[src/rtl/vend_select_ctrl.sv]
// vend_select_ctrl: vending-machine transaction controller, upstream of the 3-to-8 product
// decoder. Accumulates coin credit, accepts a 3-bit selection, drives the selection code and a
// fixed-length dispense enable, and reports leftover credit as a one-cycle change pulse.
//
// Optional feature macro: VEND_AUTO_REFUND_EN. When defined, an idle counter refunds credit
// after TIMEOUT_CYCLES untouched idle cycles. When undefined, credit is held indefinitely and
// TIMEOUT_CYCLES is unused.
//
// Ports:
//   i_clk          rising-edge clock
//   i_rst_n        synchronous active-low reset
//   i_coin_5       one-cycle pulse, +5 credit
//   i_coin_10      one-cycle pulse, +10 credit
//   i_item_valid   one-cycle pulse, selection request
//   i_item_code    product index, sampled with i_item_valid
//   i_cancel       one-cycle pulse, refund request
//   o_sel1..o_sel3 latched item_code[0..2], 000 whenever o_dispense_en is low
//   o_dispense_en  decoder enable, high for DISPENSE_CYCLES cycles per vend
//   o_busy         high whenever the controller is not idle
//   o_credit       current credit
//   o_coin_reject  one-cycle pulse, coin not accepted
//   o_deny         one-cycle pulse, selection refused for insufficient credit
//   o_change_valid one-cycle pulse, o_change_amt valid
//   o_change_amt   refunded amount, 0 when o_change_valid is low
module vend_select_ctrl #(
  parameter int unsigned CREDIT_W        = 6,
  parameter int unsigned MAX_CREDIT      = 63,
  parameter int unsigned PRICE           = 15,
  parameter int unsigned DISPENSE_CYCLES = 4,
  parameter int unsigned TIMEOUT_CYCLES  = 1000
) (
  input  logic                i_clk,
  input  logic                i_rst_n,
  input  logic                i_coin_5,
  input  logic                i_coin_10,
  input  logic                i_item_valid,
  input  logic [2:0]          i_item_code,
  input  logic                i_cancel,
  output logic                o_sel1,
  output logic                o_sel2,
  output logic                o_sel3,
  output logic                o_dispense_en,
  output logic                o_busy,
  output logic [CREDIT_W-1:0] o_credit,
  output logic                o_coin_reject,
  output logic                o_deny,
  output logic                o_change_valid,
  output logic [CREDIT_W-1:0] o_change_amt
);

  typedef enum logic [1:0] {StIdle, StDispense, StChange} state_e;

  // Extra headroom so credit + 15 never wraps before the ceiling compare.
  localparam int unsigned SumW  = CREDIT_W + 5;
  localparam int unsigned DispW = (DISPENSE_CYCLES > 1) ? $clog2(DISPENSE_CYCLES) : 1;

  localparam logic [CREDIT_W-1:0] PriceC   = CREDIT_W'(PRICE);
  localparam logic [SumW-1:0]     MaxC     = SumW'(MAX_CREDIT);
  localparam logic [DispW-1:0]    DispLoad = DispW'(DISPENSE_CYCLES - 1);

  state_e              r_state;
  logic [CREDIT_W-1:0] r_credit;
  logic [2:0]          r_sel;
  logic [DispW-1:0]    r_disp_cnt;
  logic                r_dispense_en;
  logic                r_busy;
  logic                r_coin_reject;
  logic                r_deny;
  logic                r_change_valid;
  logic [CREDIT_W-1:0] r_change_amt;

  logic                w_coin_any;
  logic [SumW-1:0]     w_coin_amt;
  logic [SumW-1:0]     w_sum;
  logic                w_coin_fits;
  logic                w_credit_nz;
  logic                w_item_ok;
  logic                w_refund;

  assign w_coin_any  = i_coin_5 | i_coin_10;
  assign w_coin_amt  = (i_coin_5 ? SumW'(5) : '0) + (i_coin_10 ? SumW'(10) : '0);
  assign w_sum       = SumW'(r_credit) + w_coin_amt;
  assign w_coin_fits = (w_sum <= MaxC);
  assign w_credit_nz = |r_credit;
  assign w_item_ok   = i_item_valid && (r_credit >= PriceC);

`ifdef VEND_AUTO_REFUND_EN
  localparam int unsigned TimeoutW = (TIMEOUT_CYCLES > 1) ? $clog2(TIMEOUT_CYCLES) : 1;
  localparam logic [TimeoutW-1:0] TimeoutLast = TimeoutW'(TIMEOUT_CYCLES - 1);

  logic [TimeoutW-1:0] r_idle_cnt;
  logic                w_pulse;
  logic                w_timeout;

  assign w_pulse   = w_coin_any | i_item_valid | i_cancel;
  // Fires on the TIMEOUT_CYCLES-th consecutive untouched idle cycle with credit held.
  assign w_timeout = (r_state == StIdle) && w_credit_nz && !w_pulse && (r_idle_cnt == TimeoutLast);

  always_comb begin
    w_refund = (i_cancel && w_credit_nz) || w_timeout;
  end

  always_ff @(posedge i_clk) begin
    if (!i_rst_n) begin
      r_idle_cnt <= '0;
    end else if ((r_state != StIdle) || w_refund || w_item_ok || w_pulse || !w_credit_nz) begin
      r_idle_cnt <= '0;
    end else begin
      r_idle_cnt <= r_idle_cnt + 1'b1;
    end
  end
`else
  always_comb begin
    w_refund = i_cancel && w_credit_nz;
  end
`endif

  always_ff @(posedge i_clk) begin
    if (!i_rst_n) begin
      r_state        <= StIdle;
      r_credit       <= '0;
      r_sel          <= '0;
      r_disp_cnt     <= '0;
      r_dispense_en  <= 1'b0;
      r_busy         <= 1'b0;
      r_coin_reject  <= 1'b0;
      r_deny         <= 1'b0;
      r_change_valid <= 1'b0;
      r_change_amt   <= '0;
    end else begin
      // Pulse outputs default low each cycle.
      r_coin_reject  <= 1'b0;
      r_deny         <= 1'b0;
      r_change_valid <= 1'b0;
      r_change_amt   <= '0;

      unique case (r_state)
        StIdle: begin
          if (w_refund) begin
            r_state        <= StChange;
            r_busy         <= 1'b1;
            r_change_valid <= 1'b1;
            r_change_amt   <= r_credit;
            r_credit       <= '0;
            r_coin_reject  <= w_coin_any;
          end else if (w_item_ok) begin
            r_state       <= StDispense;
            r_busy        <= 1'b1;
            r_credit      <= r_credit - PriceC;
            r_sel         <= i_item_code;
            r_dispense_en <= 1'b1;
            r_disp_cnt    <= DispLoad;
            r_coin_reject <= w_coin_any;
          end else begin
            r_deny <= i_item_valid;
            // A cancel with no credit does nothing, but still blocks coins that cycle.
            if (w_coin_any) begin
              if (w_coin_fits && !i_cancel) begin
                r_credit <= w_sum[CREDIT_W-1:0];
              end else begin
                r_coin_reject <= 1'b1;
              end
            end
          end
        end

        StDispense: begin
          r_coin_reject <= w_coin_any;
          if (r_disp_cnt == '0) begin
            r_dispense_en <= 1'b0;
            r_sel         <= '0;
            if (w_credit_nz) begin
              r_state        <= StChange;
              r_change_valid <= 1'b1;
              r_change_amt   <= r_credit;
              r_credit       <= '0;
            end else begin
              r_state <= StIdle;
              r_busy  <= 1'b0;
            end
          end else begin
            r_disp_cnt <= r_disp_cnt - 1'b1;
          end
        end

        StChange: begin
          r_coin_reject <= w_coin_any;
          r_state       <= StIdle;
          r_busy        <= 1'b0;
        end

        default: begin
          r_state <= StIdle;
          r_busy  <= 1'b0;
        end
      endcase
    end
  end

  assign o_sel1         = r_sel[0];
  assign o_sel2         = r_sel[1];
  assign o_sel3         = r_sel[2];
  assign o_dispense_en  = r_dispense_en;
  assign o_busy         = r_busy;
  assign o_credit       = r_credit;
  assign o_coin_reject  = r_coin_reject;
  assign o_deny         = r_deny;
  assign o_change_valid = r_change_valid;
  assign o_change_amt   = r_change_amt;

endmodule

[config.mk]
export PLATFORM = asap7
export DESIGN_NAME = vend_select_ctrl
export DESIGN_NICKNAME = d
export VERILOG_FILES = /design/src/rtl/vend_select_ctrl.sv
export SDC_FILE = /design/constraint.sdc
export NUM_CORES = 1
export LEC_CHECK = 0
export BUFFER_PORTS_ARGS = -buffer_cell BUFx2_ASAP7_75t_R
export CORE_MARGIN = 1.5
export CORE_UTILIZATION = 40
export CORNER = BC
export DETAILED_ROUTE_END_ITERATION = 8
export PLACE_DENSITY = 0.67
export SLEW_MARGIN = 30
export SYNTH_ARGS = -nofsm -noshare
export SYNTH_HDL_FRONTEND = slang
export SYNTH_SLANG_ARGS = --single-unit
[constraint.sdc]
# times in ps, capacitances in fF
create_clock -name i_clk -period 270 [get_ports i_clk]
set_input_delay 54 -clock i_clk [delete_from_list [all_inputs] [get_ports i_clk]]
set_output_delay 54 -clock i_clk [all_outputs]
set_load 0.5 [all_outputs]
Yosys cells after proc, flatten, opt, wreduce, memory -nomap -nowiden
Index checks and enable logic that the tools add are counted.

Bits in registers: 24. Bits of input ports: 9. Output and inout bits: 20. Word-level logic and storage cells: 88.

$add $sub $neg: 4. Magnitude comparators: 2. Equality and inequality tests: 11. Multiplexer cells: 43. Bitwise gates (word level): 3. Reductions and logical operators: 15.

Operator list (number): 6-bit 2-to-1 mux (9); 6-bit one-hot mux with 2 select lines (2); 2-bit 2-to-1 mux (7); 1-bit 2-to-1 mux (13); 3-bit 2-to-1 mux (4); 2-bit != test (second input constant) (6); 4-bit != test (second input constant) (2); 1-bit one-hot mux with 2 select lines (4); 2-bit one-hot mux with 2 select lines (2); 4-bit AND reduction (2); 6-bit by 5-bit adder with 7-bit output (1); 7-bit by 6-bit less-or-equal comparator with 1-bit output (second input constant) (1); 6-bit by 4-bit >= comparator with 1-bit output (second input constant) (1); 3-bit one-hot mux with 2 select lines (1); 6-bit OR reduction (1); 6-bit by 4-bit subtractor with 6-bit output (second input constant) (1); 3-bit by 4-bit adder with 5-bit output (1); 5-bit AND reduction (1); 2-bit zero test (2); 4-bit 2-to-1 mux (1); 4-bit OR reduction (1); 1-bit logical AND (3); 3-bit != test (second input constant) (1); 3-bit AND reduction (1); other kinds (9) (10).

Depth between registers and ports, before layout
Gate-level depths: netlist of run 1.

Depth in word-level cells: 10. Mapped depth: 10. Depth with buffers taken out: 9.

Worst setup path after synthesis of run 1
OpenSTA, ideal clock, no wires.

Kind: flip-flop to flip-flop. From: register r_credit[1] (netlist: o_credit[1]). To: register r_credit[5] (netlist: o_credit[5]). Setup time: 14.9 ps. Arrival: 222.8 ps. Data required time: 255.1 ps. Setup slack: 32.3 ps. Stages on the path, launching flop included: 8. Buffers on the path: 1. Period minus slack after synthesis: 237.7 ps. Cells stage by stage: DFFHQNx1 > BUFx3 > OR4x2 > AO32x1 > AOI221x1 > AO31x2 > AND5x1 > OR3x2.

Word-level cells in the longest chain between the ends: 6.

RTL lines: from (decl) (RTL line 62) `logic [CREDIT_W-1:0] r_credit;`; from (signal assigned) (RTL line 149) `r_credit <= r_credit - PriceC;`; from (signal assigned) (RTL line 159) `r_credit <= w_sum[CREDIT_W-1:0];`; parallel branches: the longest is 6 deep, another holds 6-bit by 5-bit adder with 7-bit output.

Several ways; the timed one is not identified. The select of a mux whose other input is x is not followed. A chain may end at the register's enable or synchronous reset.

Worst setup path after layout of run 1
From: register r_credit[1] (netlist: o_credit[1]). To: register r_sel[2].

Word-level cells in the longest chain between the ends: 4.

RTL lines: 6-bit by 4-bit >= comparator with 1-bit output or 6-bit OR reduction (tied branches) (RTL line 85, 84); 1-bit logical AND (on tied branches) (RTL line 85, 114); 2-bit != test (no source line); 4-bit AND reduction (no source line) (*); to (signal assigned) (RTL line 150) `r_sel <= i_item_code;`; to (decl) (RTL line 63) `logic [2:0] r_sel;`.

Mark *: on every way between the ends. The rest lies on a longest branch, timed or not.

==> summary.txt, run 1 <==
Drt
  • First DRT Iteration DRCs: 38
  • Wirelength per Cell: roughly 1.6 um
  • 1st-pass router iterations: 3
  • WL final: between 400 and 500 um
  • Vias: about 1.6k
  • # DRC: 0
  • Antenna Nets Post-Route: 0
  • Vias per inst: 6.242

Die
  • Core Footprint: between 50 and 60 um^2
  • Die Ht: slightly above 10 um
  • Ports: 29
  • Num rows: 26
  • Die W: just over 10 um
  • Full die area: about 110 um^2
  • Starting density of the core: approximately two fifths

Clock tree
  • CTS Sinks: 24
  • Root buffer cell: BUFx2
  • # resized after CTS: 0
  • Total CTS buffers: 3
  • Setup bufs post-CTS: 0
  • Clock Latency Late Sink: approximately 37 ps
  • Max H-tree Level: 1
  • CTS max path bufs: 2
  • Hold Buf Count CTS: 0
  • CTS tree: done
  • CTS clock-pin slew for the worst setup and hold paths: 31 ps

Logic synthesis
  • Post-synthesis cell count: 177
  • Post-synth top cells: INVx1 (30), DFFHQNx1 (24), NOR2x1 (14), AND3x1 (13), OA21x2 (11)
  • Mapped cell area: 21.49 um^2
  • Synth cell types: 34
  • Area contributors post-synth: DFFHQNx1 (33%), INVx1 (6.1%), NOR2x1 (5.7%)
  • Syn avg cell area: about 0.12 um^2
  • Synthesized flop and latch total: 24
  • Register area share after synthesis: approximately a third
  • Yosys warnings: 1
  • Top cell type's share of synthesized area: 32.56%
  • Top-count cell post-synth: INVx1
  • Fraction of registers with async set/reset: 0%
  • Most used DFF post-synth: DFFHQNx1
  • Synthesized net count: about 190
  • Post-synth top area cell: DFFHQNx1

Setup path
  • Reg-to-Reg End: r_sel[2]$_SDFFE_PN0P_
  • Worst path slowest cell: DFFHQNx1
  • Setup Crit Path Kind: reg2reg
  • Cell chain of the critical path: OR4x2 -> BUFx3 -> AOI21x1 -> AND3x1 -> OA21x2 -> AND3x1 -> OA21x2
  • Worst EP arrival: 270 ps
  • Delay of the slowest cell on the worst path: 66 ps
  • Required @ worst endpoint: just under 300 ps
  • Worst Setup Start Kind: register
  • R2R setup slack: around 29 ps
  • Max FO, Critical Path: 9
  • Crit. End Element: register
  • Worst Reg-to-Reg Cells: 7
  • Reg2reg start: o_credit[1]$_SDFFE_PN0P_

STA
  • Final Critical Period: between 200 and 250 ps
  • Unrepaired setup endpoints after global routing: false
  • Relative slew slack: 78.68%
  • Final hold violation count: 0
  • Final hold slack: just under 30 ps
  • Setup TNS: 0 ps
  • FMAX: just over 4000 MHz
  • Slew Viols, Final: 0
  • Skew final: approximately 4.3 ps
  • # setup viols final: 0
  • Slew @ Worst Pin: slightly below 70 ps
  • Fin crit share: ~89%

Global routing
  • GRT busiest layer: M2
  • Pin count of the biggest net entering global routing: 25
  • First-pass GRT wire length: approximately 660 um
  • Number of global-route vias before repair: between 1k and 1.5k
  • Total gr overflow: 0
  • GRT M3 Usage: under 10%
  • GRT Total Usage: approximately 4.7%
  • M2 usage: between 10% and 20%
  • M4 Resource Use GR: under 10%

Status
  • Outcome: completed

Power
  • Power Density: between 30000 and 40000 nW/um^2
  • Peak VDD IR: ~5700 uV
  • Static Leakage: 14.89 nW
  • Final Power: between 0.0007 and 0.0008 W

Placement
  • RD Place Congestion: 0.4942
  • Inst Count DP: 252
  • Detailed placement HPWL: 314.1 um
  • IO buf count: 28

Worst hold path
  • HP Class: in2reg
  • Worst Hold Depth: 2
  • Hold path startpoint: i_item_valid
  • Worst Hold Path EP: o_deny$_SDFF_PP0_

Cells and area
  • Share of cells above drive strength 1: a little over a third
  • Ant diodes: 0
  • Final std cells w/o fill: 256
  • Area growth from synthesis to layout: 15.40%
  • Nets@finish: between 200 and 250

Job
  • Max-cap violation count: 0
## where the power goes
part	internal [W]	switching, W	leakage [nW]	total, W
Combinational	0.000235	0.000261	10.7	0.000496
Clock	0.0000241	0.0000413	0.217	0.0000655
Sequential	0.000196	0.0000395	3.93	0.000236
Total	0.000456	0.000342	14.9	0.000798
## worst max-delay path: cells and delay by family, from the launching register on
family,cells,cell delay (ps)
AO/OA/AOI/OAI,3,60
buffers and inverters,1,19
AND/OR/NAND/NOR,3,87
flip-flops,1,66
## worst max path at each step
stage	startpoint	slack, ps	depth (start not counted)	to
finish	o_credit[1]$_SDFFE_PN0P_	29	7	r_sel[2]$_SDFFE_PN0P_
detailed placement	i_coin_10	25	9	o_credit[5]$_SDFFE_PN0P_
floorplan	o_credit[1]$_SDFFE_PN0P_	32	7	o_credit[5]$_SDFFE_PN0P_
global route	o_credit[1]$_SDFFE_PN0P_	21	7	r_sel[1]$_SDFFE_PN0P_
CTS	o_credit[1]$_SDFFE_PN0P_	29	7	r_sel[0]$_SDFFE_PN0P_
global placement	i_coin_10	26	9	o_credit[5]$_SDFFE_PN0P_
## cell families (layout without fill, tap and decap cells)
logic type / count (synthesis) / after routing / share of synthesized area [%]
buffers and inverters: 40 / 67 / 10.85
adders and majority gates: 2 / 2 / 1.560
DFF: 24 / 24 / 32.56
AOI/OAI and AO/OA: 47 / 47 / 26.66
and+or+nand+nor: 61 / 61 / 26.12
xor gates and xnor gates: 3 / 3 / 2.239
## layout by cell type (no fill, tap or decap)
cell / Yosys / layout
OR4x2: 1 / 1
OR3x1: 3 / 3
MAJx2: 1 / 1
FAx1: 1 / 1
AO32x1: 6 / 6
XNOR2x2: 1 / 1
BUFx4f: 1 / 1
NAND3x1: 1 / 1
INVx1: 30 / 30
AO31x2: 1 / 1
AOI211x1: 3 / 3
OR2x2: 3 / 3
NOR2x1: 14 / 14
DFFHQNx1: 24 / 24
XOR2x2: 2 / 2
AND5x1: 3 / 3
AOI21x1: 4 / 4
AND2x2: 10 / 10
OA211x2: 1 / 1
AO221x1: 2 / 2
OAI21x1: 4 / 4
AND4x1: 5 / 5
OA31x2: 1 / 1
BUFx3: 2 / 5
AO221x2: 1 / 1
AOI221x1: 2 / 2
BUFx2: 4 / 31
AO21x1: 10 / 10
OA21x2: 11 / 11
OAI22x1: 1 / 1
NAND2x1: 7 / 7
OR3x2: 1 / 1
AND3x1: 13 / 13
## flip-flops by register name, summed over array words and instances (netlist names)
name and count:
o_busy 1, o_change_amt 6, o_change_valid 1, o_coin_reject 1
o_credit 6, o_deny 1, o_dispense_en 1, r_disp_cnt 2
r_sel 3, r_state 2
## metal layers
metal,up-vias,routed length (um)
M1,658,-
M2,827,168
M5,0,14
M7,-,0
M3,94,181
M6,0,0
M4,19,37
## area by class of cell
cell class | count | area [um^2]
inverter | 30 | 1.312
clock buffer | 4 | 0.3353
fill | 281 | 26.38
sequential | 24 | 6.998
timing repair buffer | 33 | 2.479
multi-input combinational | 113 | 12.16
tap | 52 | 1.516
## metrics by stage
stage	setup WS, ps	area (um^2)	util [%]
CTS	28.80	24.80	48.46
global route	21.19	24.80	48.46
detailed placement	25.09	24.47	47.81
global placement	26.47	24.47	47.81
floorplan	32.32	21.49	-
finish	28.56	24.80	48.46
No activity file was read; power rests on OpenSTA's default activity.
==> inputs of run 2 (changes only) <==
--- a/config.mk
+++ b/config.mk
@@ -7,10 +7,10 @@
 export LEC_CHECK = 0
 export BUFFER_PORTS_ARGS = -buffer_cell BUFx2_ASAP7_75t_R
 export CORE_MARGIN = 1.5
-export CORE_UTILIZATION = 40
+export CORE_UTILIZATION = 51
 export CORNER = BC
 export DETAILED_ROUTE_END_ITERATION = 8
-export PLACE_DENSITY = 0.67
+export PLACE_DENSITY = 0.83
 export SLEW_MARGIN = 30
 export SYNTH_ARGS = -nofsm -noshare
 export SYNTH_HDL_FRONTEND = slang
==> constraint.sdc (replaced) <==
# times in ps, capacitances in fF
create_clock -name i_clk -period 200 [get_ports i_clk]
set_input_delay 40 -clock i_clk [delete_from_list [all_inputs] [get_ports i_clk]]
set_output_delay 40 -clock i_clk [all_outputs]
set_load 0.5 [all_outputs]
==> summary.txt, run 2 (same netlist as run 1, synthesis figures left out) <==
Status
  • Outcome: finished, violations left (was completed)
  • Failing checks: setup timing

Drt
  • 1st-pass router iterations: 2 (was 3)
  • Wirelength per Cell: 1.517 um (was 1.570 um)
  • # DRC: 0 (unchanged)
  • Vias per inst: 6.205 (was 6.242)
  • First DRT Iteration DRCs: 14 (was 38)
  • WL final: 443 um (was 402 um)
  • Vias: 1812 (was 1598)
  • Antenna Nets Post-Route: 0 (unchanged)

STA
  • Final hold violation count: 0 (unchanged)
  • Fin crit share: 108.7% (was 89.42%)
  • Relative slew slack: 79.88% (was 78.68%)
  • Skew final: 3.707 ps (was 4.334 ps)
  • Slew @ Worst Pin: 64.38 ps (was 68.23 ps)
  • FMAX: 4600 MHz (was 4142 MHz)
  • Final Critical Period: 217.4 ps (was 241.4 ps)
  • # setup viols final: 18 (was 0)
  • Final worst slack: -17.40 ps (was 28.56 ps)
  • Setup TNS: -164.5 ps (was 0 ps)
  • Unrepaired setup endpoints after global routing: true (was false)
  • Final hold slack: 24.15 ps (was 29.07 ps)
  • Slew Viols, Final: 0 (unchanged)

Die
  • Die Ht: 9.491 um (was 10.33 um)
  • Ports: 29 (unchanged)
  • Die W: 9.491 um (was 10.33 um)
  • Starting density of the core: 53.86% (was 41.99%)
  • Core Footprint: 39.91 um^2 (was 51.18 um^2)
  • Num rows: 23 (was 26)
  • Full die area: 90.08 um^2 (was 106.7 um^2)

Power
  • Peak VDD IR: 12390 uV (was 5651 uV)
  • Final Power: 0.001273 W (was 0.0007978 W)
  • Power Density: 44610 nW/um^2 (was 32170 nW/um^2)
  • Static Leakage: 19.97 nW (was 14.89 nW)

Global routing
  • Pin count of the biggest net entering global routing: 25 (unchanged)
  • Total gr overflow: 0 (unchanged)
  • Number of global-route vias before repair: 1677 (was 1419)
  • First-pass GRT wire length: 739 um (was 664 um)
  • GRT Total Usage: 6.222% (was 4.669%)

Cells and area
  • Share of cells above drive strength 1: 47.15% (was 34.80%)
  • Final std cells w/o fill: 292 (was 256)
  • Ant diodes: 0 (unchanged)
  • Commonest non-fill, non-tap cell in the layout: BUFx3 (was BUFx2)
  • Nets@finish: 257 (was 215)
  • Most frequent cells in the layout: BUFx3 (44), BUFx2 (31), INVx1 (29), DFFHQNx1 (24), NOR2x1 (14) (was BUFx2 (31), INVx1 (30), DFFHQNx1 (24), NOR2x1 (14), AND3x1 (13))
  • Area growth from synthesis to layout: 32.84% (was 15.40%)

Clock tree
  • Root buffer cell: BUFx2 (unchanged)
  • Total CTS buffers: 3 (unchanged)
  • CTS clock-pin slew for the worst setup and hold paths: 32 ps (was 31 ps)
  • Clock Latency Late Sink: 38 ps (was 37 ps)
  • Max H-tree Level: 1 (unchanged)
  • CTS Sinks: 24 (unchanged)
  • CTS tree: done (unchanged)
  • CTS max path bufs: 2 (unchanged)

Setup path
  • Max FO, Critical Path: 8 (was 9)
  • Setup Crit Path Kind: reg2reg (unchanged)
  • Crit. End Element: register (unchanged)
  • Worst EP arrival: 249 ps (was 270 ps)
  • Required @ worst endpoint: 232 ps (was 298 ps)
  • Worst Setup Start Kind: register (unchanged)
  • Worst path slowest cell: DFFHQNx1 (unchanged)
  • Delay of the slowest cell on the worst path: 45 ps (was 66 ps)
  • Cell chain of the critical path: BUFx3 -> OR4x2 -> AO32x1 -> AOI221x1 -> AO31x2 -> AND3x1 -> AO221x2 (was OR4x2 -> BUFx3 -> AOI21x1 -> AND3x1 -> OA21x2 -> AND3x1 -> OA21x2)

Job
  • Max-cap violation count: 0 (unchanged)

Worst hold path
  • HP Class: in2reg (unchanged)

Placement
  • RD Place Congestion: 0.4795 (was 0.4942)
  • IO buf count: 28 (unchanged)
  • Detailed placement HPWL: 366.9 um (was 314.1 um)
  • Inst Count DP: 282 (was 252)
## run 2: power breakdown
| part | leakage, nW | total, W | internal, W | switching [W] |
|---|---|---|---|---|
| combinational | 15.9 | 0.000890 | 0.000473 | 0.000417 |
| clock | 0.179 | 0.0000837 | 0.0000237 | 0.0000601 |
| sequential | 3.93 | 0.000300 | 0.000265 | 0.0000345 |
| total | 20.0 | 0.00127 | 0.000762 | 0.000511 |
## run 2: final cells by class
type,instances,area (um^2)
Clock inverter,1,0.07290
Clock buffer,3,0.2187
Multi-Input combinational cell,113,12.29
Sequential cell,24,6.998
Fill cell,209,11.36
Inverter,30,1.327
Timing Repair Buffer,75,6.299
Tap cell,46,1.341
## run 2: worst paths after layout
kind,start,end,slack [ps],depth (start not counted)
worst max-delay path,o_credit[0]$_SDFFE_PN0P_,o_credit[3]$_SDFFE_PN0P_,-17,7
worst min-delay path,i_item_code[0],r_sel[0]$_SDFFE_PN0P_,24,3
worst max register to register,o_credit[0]$_SDFFE_PN0P_,o_credit[3]$_SDFFE_PN0P_,-17,7
worst min register to register,o_dispense_en$_SDFFE_PN0P_,o_dispense_en$_SDFFE_PN0P_,54,2
## run 2: through the flow
| stage | cell area, um^2 | worst slack, ps | utilization (%) |
|---|---|---|---|
| 2_1_floorplan | 21.56 | -37.59 | - |
| 3_3_place_gp | 27.56 | -20.01 | 69.05 |
| 3_5_place_dp | 27.56 | -22.94 | 69.05 |
| 4_1_cts | 28.39 | -13.73 | 71.14 |
| 5_1_grt | 28.55 | -19.74 | 71.54 |
| 6_report | 28.55 | -17.40 | 71.54 |
## run 2: routing by layer
metal / global-route usage [%] / wire, um / share of wire (%) / vias up
M1: - / - / - / 742
M2: 13.88 / 159 / 36 / 907
M3: 12.77 / 215 / 49 / 145
M4: 1.916 / 55 / 12 / 18
M5: 1.418 / 13 / 2.9 / 0
M6: 0 / 0 / 0 / 0
M7: 0 / 0 / 0 / -
## run 2: critical path, delay by kind of cell (launching register included)
kind / cells / cell delay [ps]
DFF: 1 / 45
AOI/OAI and AO/OA: 4 / 99
buffers and inverters: 1 / 18
and+or+nand+nor: 2 / 49
## run 2: timing repair
action / 4_1_cts / 5_1_grt
setup buffers: 5 / 1
endpoints found under the setup margin: 15 / 18
hold buffers: 0 / 0
gates resized for setup: 3 / 2
pin swaps: 12 / 6
